`config.mk`:
```
export PLATFORM = asap7
export DESIGN_NAME = absorb_controller
export DESIGN_NICKNAME = d
export VERILOG_FILES = /design/src/rtl/keccak_pkg.sv /design/src/rtl/size_counter.sv /design/src/rtl/absorb_controller.sv
export SDC_FILE = /design/constraint.sdc
export NUM_CORES = 1
export LEC_CHECK = 0
export ABC_AREA = 1
export BUFFER_PORTS_ARGS = -buffer_cell BUFx4_ASAP7_75t_R
export CORE_MARGIN = 1.2
export CORE_UTILIZATION = 40
export CORNER = TC
export DETAILED_ROUTE_END_ITERATION = 10
export HOLD_SLACK_MARGIN = 6.0
export PLACE_DENSITY = 0.65
export RECOVER_POWER = 100
export SLEW_MARGIN = 20
export SYNTH_ARGS = -nofsm -noshare
export SYNTH_HDL_FRONTEND = slang
export SYNTH_SLANG_ARGS = --single-unit
```
`constraint.sdc`:
```
# times in ps, capacitances in fF
create_clock -name clk -period 590 [get_ports clk]
set_input_delay 29.5 -clock clk [delete_from_list [all_inputs] [get_ports clk]]
set_output_delay 29.5 -clock clk [all_outputs]
set_load 1 [all_outputs]
```
`src/rtl/keccak_pkg.sv`:
```
// ============================================================================
// Module      : keccak_pkg
// Description : Shared constants and state encoding for the SHAKE absorb path.
// Revision    : 1.0 - initial release
// ============================================================================
`default_nettype none

package keccak_pkg;

    localparam int RATE_LANES_128 = 21;
    localparam int RATE_LANES_256 = 17;

    localparam logic [7:0] SHAKE_SUFFIX = 8'h1F;

    typedef enum logic [2:0] {
        IDLE,
        LOAD_LEN,
        ABSORB,
        PAD_FINAL,
        PERMUTE,
        DONE
    } absorb_state_t;

endpackage

`default_nettype wire

```
`src/rtl/size_counter.sv`:
```
// ============================================================================
// Module      : size_counter
// Description : Remaining-bit counter; loads a length, counts down by a step
//               and saturates at zero.
// Revision    : 1.0 - initial release
// ============================================================================
`default_nettype none

module size_counter #(
    parameter int WIDTH = 32,
    parameter int W     = 64
) (
    input  logic                 clk,
    input  logic                 rst,
    input  logic                 en_write,
    input  logic [WIDTH-1:0]     write_data,
    input  logic                 en_count,
    input  logic [$clog2(W):0]   step_size,
    input  logic [WIDTH-1:0]     block_size,
    output logic [WIDTH-1:0]     counter,
    output logic                 last_block
);

    logic [WIDTH-1:0] w_step;

    assign w_step     = WIDTH'(step_size);
    assign last_block = (counter <= block_size);

    always_ff @(posedge clk or posedge rst) begin
        if (rst) begin
            counter <= '1;
        end else if (en_write) begin
            counter <= write_data;
        end else if (en_count) begin
            counter <= (counter > w_step) ? (counter - w_step) : '0;
        end
    end

endmodule

`default_nettype wire

```
`src/rtl/absorb_controller.sv`:
```
// ============================================================================
// Module      : absorb_controller
// Description : Streams one SHAKE message into the rate lanes, applies the
//               SHAKE padding and hands each full block to the permutation.
// Revision    : 1.0 - initial release
// ============================================================================
`default_nettype none

module absorb_controller
    import keccak_pkg::*;
#(
    parameter int WIDTH = 32,
    parameter int W     = 64
) (
    input  logic             clk,
    input  logic             rst,
    input  logic             start,
    input  logic             mode,
    input  logic [W-1:0]     din,
    input  logic             din_valid,
    output logic             din_ready,
    output logic [W-1:0]     lane_data,
    output logic [4:0]       lane_idx,
    output logic             lane_we,
    output logic             perm_start,
    input  logic             perm_done,
    output logic             busy,
    output logic             done
);

    localparam int SH = $clog2(W);

    localparam logic [2:0] S_IDLE      = 3'(IDLE);
    localparam logic [2:0] S_LOAD_LEN  = 3'(LOAD_LEN);
    localparam logic [2:0] S_ABSORB    = 3'(ABSORB);
    localparam logic [2:0] S_PAD_FINAL = 3'(PAD_FINAL);
    localparam logic [2:0] S_PERMUTE   = 3'(PERMUTE);
    localparam logic [2:0] S_DONE      = 3'(DONE);

    logic [2:0]       r_state;
    logic [4:0]       r_rate;
    logic [4:0]       r_lane_idx;
    logic             r_pad_done;
    logic             r_perm_first;

    logic [WIDTH-1:0] w_counter;
    logic [WIDTH-1:0] w_block_size;
    logic             w_unused_last_block;
    logic             w_en_write;
    logic             w_en_count;
    logic             w_pad_now;
    logic             w_cnt_zero;
    logic             w_cnt_lt_w;
    logic             w_last_lane;
    logic [SH-1:0]    w_shamt;
    logic [W-1:0]     w_mask;
    logic [W-1:0]     w_pad;

    assign w_block_size = WIDTH'({r_rate, {SH{1'b0}}});
    assign w_cnt_zero   = (w_counter == '0);
    assign w_cnt_lt_w   = (w_counter < WIDTH'(W));
    assign w_last_lane  = (r_lane_idx == (r_rate - 5'd1));
    assign w_shamt      = w_counter[SH-1:0];
    assign w_mask       = (W'(1) << w_shamt) - W'(1);
    assign w_pad        = W'(SHAKE_SUFFIX) << w_shamt;
    assign busy         = (r_state != S_IDLE);

    size_counter #(
        .WIDTH (WIDTH),
        .W     (W)
    ) u_size_counter (
        .clk        (clk),
        .rst        (rst),
        .en_write   (w_en_write),
        .write_data ({din[WIDTH-1:3], 3'b000}),
        .en_count   (w_en_count),
        .step_size  (($clog2(W)+1)'(W)),
        .block_size (w_block_size),
        .counter    (w_counter),
        .last_block (w_unused_last_block)
    );

    always_comb begin
        din_ready  = 1'b0;
        lane_we    = 1'b0;
        lane_data  = '0;
        lane_idx   = r_lane_idx;
        perm_start = 1'b0;
        done       = 1'b0;
        w_en_write = 1'b0;
        w_en_count = 1'b0;
        w_pad_now  = 1'b0;
        case (r_state)
            S_LOAD_LEN: begin
                din_ready  = 1'b1;
                w_en_write = din_valid;
            end
            S_ABSORB: begin
                if (!w_cnt_zero) begin
                    din_ready = 1'b1;
                    if (din_valid) begin
                        lane_we    = 1'b1;
                        w_en_count = 1'b1;
                        if (w_cnt_lt_w) begin
                            // Message ends inside this lane: keep valid bits, append suffix
                            lane_data = (din & w_mask) | w_pad;
                            w_pad_now = 1'b1;
                            if (w_last_lane) begin
                                lane_data[W-1] = 1'b1;
                            end
                        end else begin
                            lane_data = din;
                        end
                    end
                end else if (!r_pad_done) begin
                    lane_we   = 1'b1;
                    lane_data = W'(SHAKE_SUFFIX);
                    w_pad_now = 1'b1;
                    if (w_last_lane) begin
                        lane_data[W-1] = 1'b1;
                    end
                end
            end
            S_PAD_FINAL: begin
                lane_we        = 1'b1;
                lane_idx       = r_rate - 5'd1;
                lane_data[W-1] = 1'b1;
            end
            S_PERMUTE: begin
                perm_start = r_perm_first;
            end
            S_DONE: begin
                done = 1'b1;
            end
            default: begin
            end
        endcase
    end

    always_ff @(posedge clk or posedge rst) begin
        if (rst) begin
            r_state      <= S_IDLE;
            r_rate       <= 5'(RATE_LANES_128);
            r_lane_idx   <= '0;
            r_pad_done   <= 1'b0;
            r_perm_first <= 1'b0;
        end else begin
            case (r_state)
                S_IDLE: begin
                    if (start) begin
                        r_rate     <= mode ? 5'(RATE_LANES_256) : 5'(RATE_LANES_128);
                        r_pad_done <= 1'b0;
                        r_state    <= S_LOAD_LEN;
                    end
                end
                S_LOAD_LEN: begin
                    if (din_valid) begin
                        r_lane_idx <= '0;
                        r_state    <= S_ABSORB;
                    end
                end
                S_ABSORB: begin
                    if (lane_we) begin
                        if (w_pad_now) begin
                            r_pad_done <= 1'b1;
                        end
                        if (w_last_lane) begin
                            r_state      <= S_PERMUTE;
                            r_perm_first <= 1'b1;
                        end else if (w_pad_now) begin
                            r_state <= S_PAD_FINAL;
                        end else begin
                            r_lane_idx <= r_lane_idx + 5'd1;
                        end
                    end
                end
                S_PAD_FINAL: begin
                    r_state      <= S_PERMUTE;
                    r_perm_first <= 1'b1;
                end
                S_PERMUTE: begin
                    r_perm_first <= 1'b0;
                    if (perm_done) begin
                        if (r_pad_done) begin
                            r_state <= S_DONE;
                        end else begin
                            r_lane_idx <= '0;
                            r_state    <= S_ABSORB;
                        end
                    end
                end
                S_DONE: begin
                    r_state <= S_IDLE;
                end
                default: begin
                    r_state <= S_IDLE;
                end
            endcase
        end
    end

endmodule

`default_nettype wire

```
==> results of run 1 <==
==> stage by stage <==
step	instances	worst slack [ps]
after floorplan	581	221.5
after global placement	799	157.7
after detailed placement	799	147.8
after CTS	837	78.83
after global routing	838	30.15
final	838	54.87
==> worst paths after layout <==
check | to | slack (ps) | cells after the start
min in group asynchronous | r_lane_idx[3]$_DFFE_PP0P_ | 41 | 4
worst max-delay path | lane_data[27] | 55 | 12
worst min-delay path | r_rate[2]$_DFFE_PP1P_ | 10 | 4
worst max register to register | u_size_counter.counter[29]$_DFFE_PP1P_ | 60 | 9
worst min register to register | r_rate[2]$_DFFE_PP1P_ | 63 | 1
max in group asynchronous | u_size_counter.counter[28]$_DFFE_PP1P_ | 357 | 5
==> registers in the layout, indices dropped and copies added, names as in the netlist <==
register and cells:
r_lane_idx 5, u_size_counter.counter 30, r_perm_first 1, r_state 3
r_rate 1, r_pad_done 1
==> worst max-delay path, delay by kind of cell (launching register included) <==
kind / cells / cell delay (ps)
compound gates: 1 / 21
buf+inv: 3 / 84
simple gates: 8 / 256
flops: 1 / 78
==> repair_timing <==
item                                    CTS  global route
resized for setup                         0             0
endpoints found under the setup margin    0             0
hold endpoints to repair                 42             2
hold buffers                             30             1
==> area by class of cell <==
type                            count  area (um2)  share of cell area
Sequential cell                    41       15.54              0.1856
Multi-Input combinational cell    404       42.11              0.5030
Inverter                           74       3.455             0.04127
Clock buffer                        7      0.8602             0.01028
Tap cell                           92       2.683             0.03204
Tie cell                           41       1.793             0.02142
Clock inverter                      1      0.1166            0.001393
Timing Repair Buffer              178       17.16              0.2050
==> metal layers <==
layer / wire [um] / up-vias
M1: - / 2162
M2: 622 / 3055
M3: 884 / 359
M4: 151 / 90
M5: 87 / 0
M6: 0 / 0
M7: 0 / -
==> logic make-up (layout without fill, tap and decap cells) <==
family,count (synthesis),count (layout),share of synthesized area
simple gates,230,230,0.3426
compound gates,156,156,0.2792
buf+inv,95,260,0.08709
flops,41,41,0.2449
xor+xnor,18,18,0.04550
other cells,1,41,0.0006893
==> where the power goes <==
part	switching (mW)	internal (mW)	total, mW	leakage, nW
registers	0.0428	0.119	0.162	6.75
clock network	0.0311	0.0279	0.0590	1.23
logic	0.275	0.212	0.487	63.4
==> Yosys cell counts (2+ instances only) <==
cell / number
AND3x1: 33
OAI21x1: 39
AOI21x1: 29
NOR2x2: 6
OR3x1: 13
BUFx2: 12
NAND3x1: 7
OR4x1: 2
NOR2x1: 41
NAND2x2: 7
OAI22x1: 4
NAND2x1: 73
OA21x2: 19
AND3x2: 2
INVx2: 3
AO21x1: 37
INVx4: 4
INVx1: 66
BUFx4f: 3
XOR2x2: 17
AND2x2: 35
AOI211x1: 2
DFFASRHQNx1: 41
AND4x1: 8
AOI22x1: 22
NOR3x1: 2
BUFx3: 3
OA211x2: 3
==> results.yml, run 1 <==
flow_run:
  max_cap_viol_count: 0
critical_path:
  crit_start: "u_size_counter.counter[6]$_DFFE_PP1P_"
  worst-setup-path-type: "register to output port"
  cp.arrival_ps: 506
  cp-end-kind: "output port"
  path_max_fanout: 11
  path_cells: "NAND2x1 -> NOR2x2 -> NAND2x2 -> NOR2x2 -> NAND2x2 -> NOR2x1 -> INVx1 -> NOR2x1 -> INVx2 -> AO21x1 -> AND2x2 -> BUFx4"
  required_ps: 561
  cp_slowest_cell: "DFFASRHQNx1"
  slowest_delay_ps: 78
  worstSetupStartpointType: "register"
  reg2reg_from: "u_size_counter.counter[4]$_DFFE_PP1P_"
global_routing:
  grt_pass1_vias: 5327
  grt.m3_usage: 0.2005
  grt_pass1_wl_mm: 2.737
  grt_start_max_net_pins: 32
  gr-usage-m2: 0.2000
  grt_util_m4: 0.02368
  grt_use_total: 0.09413
  gr-max-usage-layer: "M3"
  grt.overflow.total: 0
logic_synthesis:
  synth-seq-cells: 41
  synthDistinctLibCells: 36
  ys_seq_area_frac: 0.2449
  synth_area_um2: 63.45
  synth.top_cell.area_share: 0.2449
  synth_area_leaders: "DFFASRHQNx1 (24%), NAND2x1 (10%), OAI21x1 (7.2%)"
  synth_ff_type: "DFFASRHQNx1"
  syn_avg_cell_area_um2: 0.1173
  syn_inst: 541
  ys.warnings.count: 1
  yosysTopAreaCell: "DFFASRHQNx1"
  async_flop_share: 1.000
timing:
  max_freq_mhz: 1869
  rsz0062_at_grt: "no"
  hold_viol_final: 0
  setup_viol: 0
  slew_violations: 0
  finClkSkew_ps: 4.057
  finalHoldWorstSlack_ps: 9.823
  period_minus_slack_ps: 535.1
  worst_pin_slew_ps: 247.2
  fin_tns_setup_ps: 0
  maxSlewHeadroom: 0.2274
  fin_crit_sh: 0.9070
cts:
  cts.sinks: 41
  cts-buffers-inserted: 5
  clock_latency_ps: 60
  root_buffer: "BUFx4"
  tritoncts: "done"
  clk_pin_slew_ps: 26
  clk_path_buf_depth: 2
  htreeDepth: 2
  cts_setup_buffers: 0
run_status:
  outcome: "finished, final reports clean"
power_and_ir_drop:
  peakVddDrop_mv: 1.933
  powerDensity_nw_per_um2: 8459
  total_power_mw: 0.7082
  p_leak_nw: 71.37
hold_path:
  hold_class: "input pin to register"
  min-delay-start: "mode"
cells_and_area:
  fin_area_um2: 83.72
  syn_to_final_growth_pct: 31.94
  layout.nets: 815
  diodes: 0
  final_util: 0.5380
  layout_common_cells: "BUFx4 (148), NAND2x1 (74), INVx1 (68)"
  drive_above_1_share: 0.3727
  layout_commonest_cell: "BUFx4"
  nFillCells: 885
floorplanning:
  dieArea_um2: 224.8
  die_x_um: 14.99
  die_height_um: 14.99
  start_util: 0.4078
  core_um2: 155.6
  boundaryPins: 144
  rows: 46
drt:
  route.vias.total: 5666
  drt_iter0_drc: 76
  ant_nets: 0
  wl_per_cell_um: 2.082
  drc: 0
  wirelength_mm: 1.745
  first_pass_iters: 3
  via_per_inst: 6.761
placed_design:
  dp_hpwl_mm: 1.433
  placed_area_um2: 80.83
  routabilityCongestion: 0.5734
  io_buffers: 143
Power figures use the tool's default switching activity.
==> run 2, diff against run 1 <==
--- a/config.mk
+++ b/config.mk
@@ -5,14 +5,13 @@
 export SDC_FILE = /design/constraint.sdc
 export NUM_CORES = 1
 export LEC_CHECK = 0
-export ABC_AREA = 1
 export BUFFER_PORTS_ARGS = -buffer_cell BUFx4_ASAP7_75t_R
 export CORE_MARGIN = 1.2
 export CORE_UTILIZATION = 40
 export CORNER = TC
 export DETAILED_ROUTE_END_ITERATION = 10
 export HOLD_SLACK_MARGIN = 6.0
-export PLACE_DENSITY = 0.65
+export PLACE_DENSITY = 0.66
 export RECOVER_POWER = 100
 export SLEW_MARGIN = 20
 export SYNTH_ARGS = -nofsm -noshare
==> run 2 against run 1 <==
  * The run now ends with capacitance limit, slew limit unresolved
  * Sequential share of layout area is 2.6 points higher
  * Design area shrank 12%
  * Setup slack worse by 3.2 ps
  * Clock power is 17% lower
  * Non-clock buffer count is 12 lower
  * Worst hold slack lost 0.35 ps
  * Critical path type unchanged
  * Maximum frequency shrank 0.59%
  * Sequential power rose by 5%
  * Synthesized cell count fell by 17%
==> results.yml, run 2 <==
run_status:
  outcome: "finished, violations left"
  violations: "capacitance limit, slew limit"
cts:
  htreeDepth: 2
  cts-buffers-inserted: 5
  cts.sinks: 41
  clock_latency_ps: 58
  tritoncts: "done"
  clk_pin_slew_ps: 24
  root_buffer: "BUFx4"
  clk_path_buf_depth: 2
drt:
  wl_m2_um: 633
  drt_iter0_drc: 141
  wl_per_cell_um: 2.259
  wl_m3_um: 731
  drc: 0
  wirelength_mm: 1.620
  wl_m4_um: 199
  ant_nets: 0
  via_per_inst: 7.391
  dr.max_layer_used: "M5"
  first_pass_iters: 4
  route.vias.total: 5299
critical_path:
  reg2reg_to: "r_lane_idx[1]$_DFFE_PP0P_"
  cp-end-kind: "output port"
  cpLargestDelayFamily: "simple AND/OR/NAND/NOR gates"
  required_ps: 561
  cp_slowest_cell: "DFFASRHQNx1"
  worst-setup-path-type: "register to output port"
  path_buf_inv: 2
  crit_start: "u_size_counter.counter[6]$_DFFE_PP1P_"
  reg2reg_from: "u_size_counter.counter[6]$_DFFE_PP1P_"
  r2r_slack_ps: 126
  path_max_fanout: 30
  r2r_cells: 6
  path_cells: "AND5x1 -> AND4x1 -> AO31x2 -> NOR2x1 -> BUFx2 -> AND2x2 -> BUFx4"
  slowest_delay_ps: 89
  cp.arrival_ps: 509
  worstSetupStartpointType: "register"
global_routing:
  grt_use_total: 0.09585
  grt_pass1_vias: 4629
  grt_start_max_net_pins: 42
  grt.overflow.total: 0
  grt_pass1_wl_mm: 2.456
placed_design:
  dp_hpwl_mm: 1.261
  placedCellCount: 691
  io_buffers: 143
  routabilityCongestion: 0.5735
hold_path:
  hold_end: "u_size_counter.counter[28]$_DFFE_PP1P_"
  min-delay-start: "din[28]"
  hold_depth: 2
  hold_class: "input pin to register"
cells_and_area:
  drive_above_1_share: 0.4392
  regMostFlops: "u_size_counter.counter"
  diodes: 0
  layout.cells.non_filler: 717
  syn_to_final_growth_pct: 33.92
  reg.largest.list: "u_size_counter.counter x30, r_lane_idx x5, r_state x3"
  nFillCells: 722
  largest_reg_flops: 30
  layout_commonest_cell: "BUFx4"
  layout_common_cells: "BUFx4 (148), AO21x1 (56), AND2x2 (51)"
  layout.nets: 703
floorplanning:
  start_util: 0.4163
  rows: 42
  die_height_um: 14.11
  dieArea_um2: 199.0
  core_um2: 131.7
  boundaryPins: 144
  die_x_um: 14.11
timing:
  fin_tns_setup_ps: 0
  worst_pin_slew_ps: 459.7
  finClkSkew_ps: 5.063
  fin_crit_sh: 0.9124
  maxSlewHeadroom: -0.4367
  rsz0062_at_grt: "no"
  hold_viol_final: 0
  setup_viol: 0
  period_minus_slack_ps: 538.3
  slew_violations: 42
  max_freq_mhz: 1858
logic_synthesis:
  syn_inst: 450
  synth_common_cells: "AO21x1 (56), AND2x2 (51), DFFASRHQNx1 (41)"
  ys_seq_area_frac: 0.2836
  yosysTopAreaCell: "DFFASRHQNx1"
  yosysMostFrequentCell: "AO21x1"
  synth_ff_type: "DFFASRHQNx1"
  ys.warnings.count: 1
  syn_avg_cell_area_um2: 0.1218
  synth-seq-cells: 41
  synth_area_leaders: "DFFASRHQNx1 (28%), AO21x1 (8.9%), AND2x2 (8.1%)"
  synth_area_um2: 54.81
  synth.top_cell.area_share: 0.2836
  synthDistinctLibCells: 38
  async_flop_share: 1.000
power_and_ir_drop:
  powerDensity_nw_per_um2: 7899
  total_power_mw: 0.5798
  peakVddDrop_mv: 2.687
  p_leak_nw: 65.32
flow_run:
  max_cap_viol_count: 1
[run 2: what timing repair did]
action	4_1_cts	5_1_grt
hold buffers	13	6
resized for setup	0	0
setup endpoints to repair	0	0
setup buffers	0	0
endpoints found under the hold margin	13	6
[run 2: logic make-up after synthesis]
logic type / after synthesis / share of synthesized area
xor+xnor: 5 / 0.01463
other cells: 1 / 0.0007981
simple gates: 177 / 0.3046
flops: 41 / 0.2836
buf+inv: 67 / 0.07475
compound gates: 159 / 0.3216
[run 2: where the power goes]
part | internal, mW | switching, mW
clock | 0.0227 | 0.0261
combinational | 0.189 | 0.172
sequential | 0.122 | 0.0478
[run 2: through the flow]
| stage | utilization | hold slack (ps) | setup slack (ps) | cell area [um2] |
|---|---|---|---|---|
| after detailed placement | 0.5430 | 63.52 | 139.1 | 71.49 |
| after CTS | 0.5559 | 6.276 | 73.71 | 73.19 |
| after global placement | 0.5430 | 62.94 | 145.6 | 71.49 |
| after global routing | 0.5575 | 6.290 | 32.35 | 73.40 |
| after floorplan | - | 34.14 | 238.6 | 56.56 |
| final | 0.5575 | 9.471 | 51.68 | 73.40 |
[run 2: cell type report]
type | count | area (um2) | area share
Multi-Input combinational cell | 341 | 34.93 | 0.4760
Timing Repair Buffer | 166 | 16.30 | 0.2221
Sequential cell | 41 | 15.54 | 0.2118
Tap cell | 84 | 2.449 | 0.03337
Tie cell | 41 | 1.793 | 0.02443
Inverter | 37 | 1.618 | 0.02205
Clock buffer | 7 | 0.7582 | 0.01033
[run 2: worst max-delay path by stage]
stage / endpoint / depth (start not counted)
after floorplan: lane_data[57] / 7
after global placement: lane_data[60] / 7
after detailed placement: lane_data[46] / 7
after CTS: lane_data[46] / 7
after global routing: lane_data[59] / 7
final: lane_data[59] / 7
[run 2: layer usage]
metal | up-vias | track usage
M1 | 1974 | -
M2 | 2840 | 0.2349
M3 | 424 | 0.1812
M4 | 61 | 0.02580
M5 | 0 | 0.02569
M6 | 0 | 0
M7 | - | 0
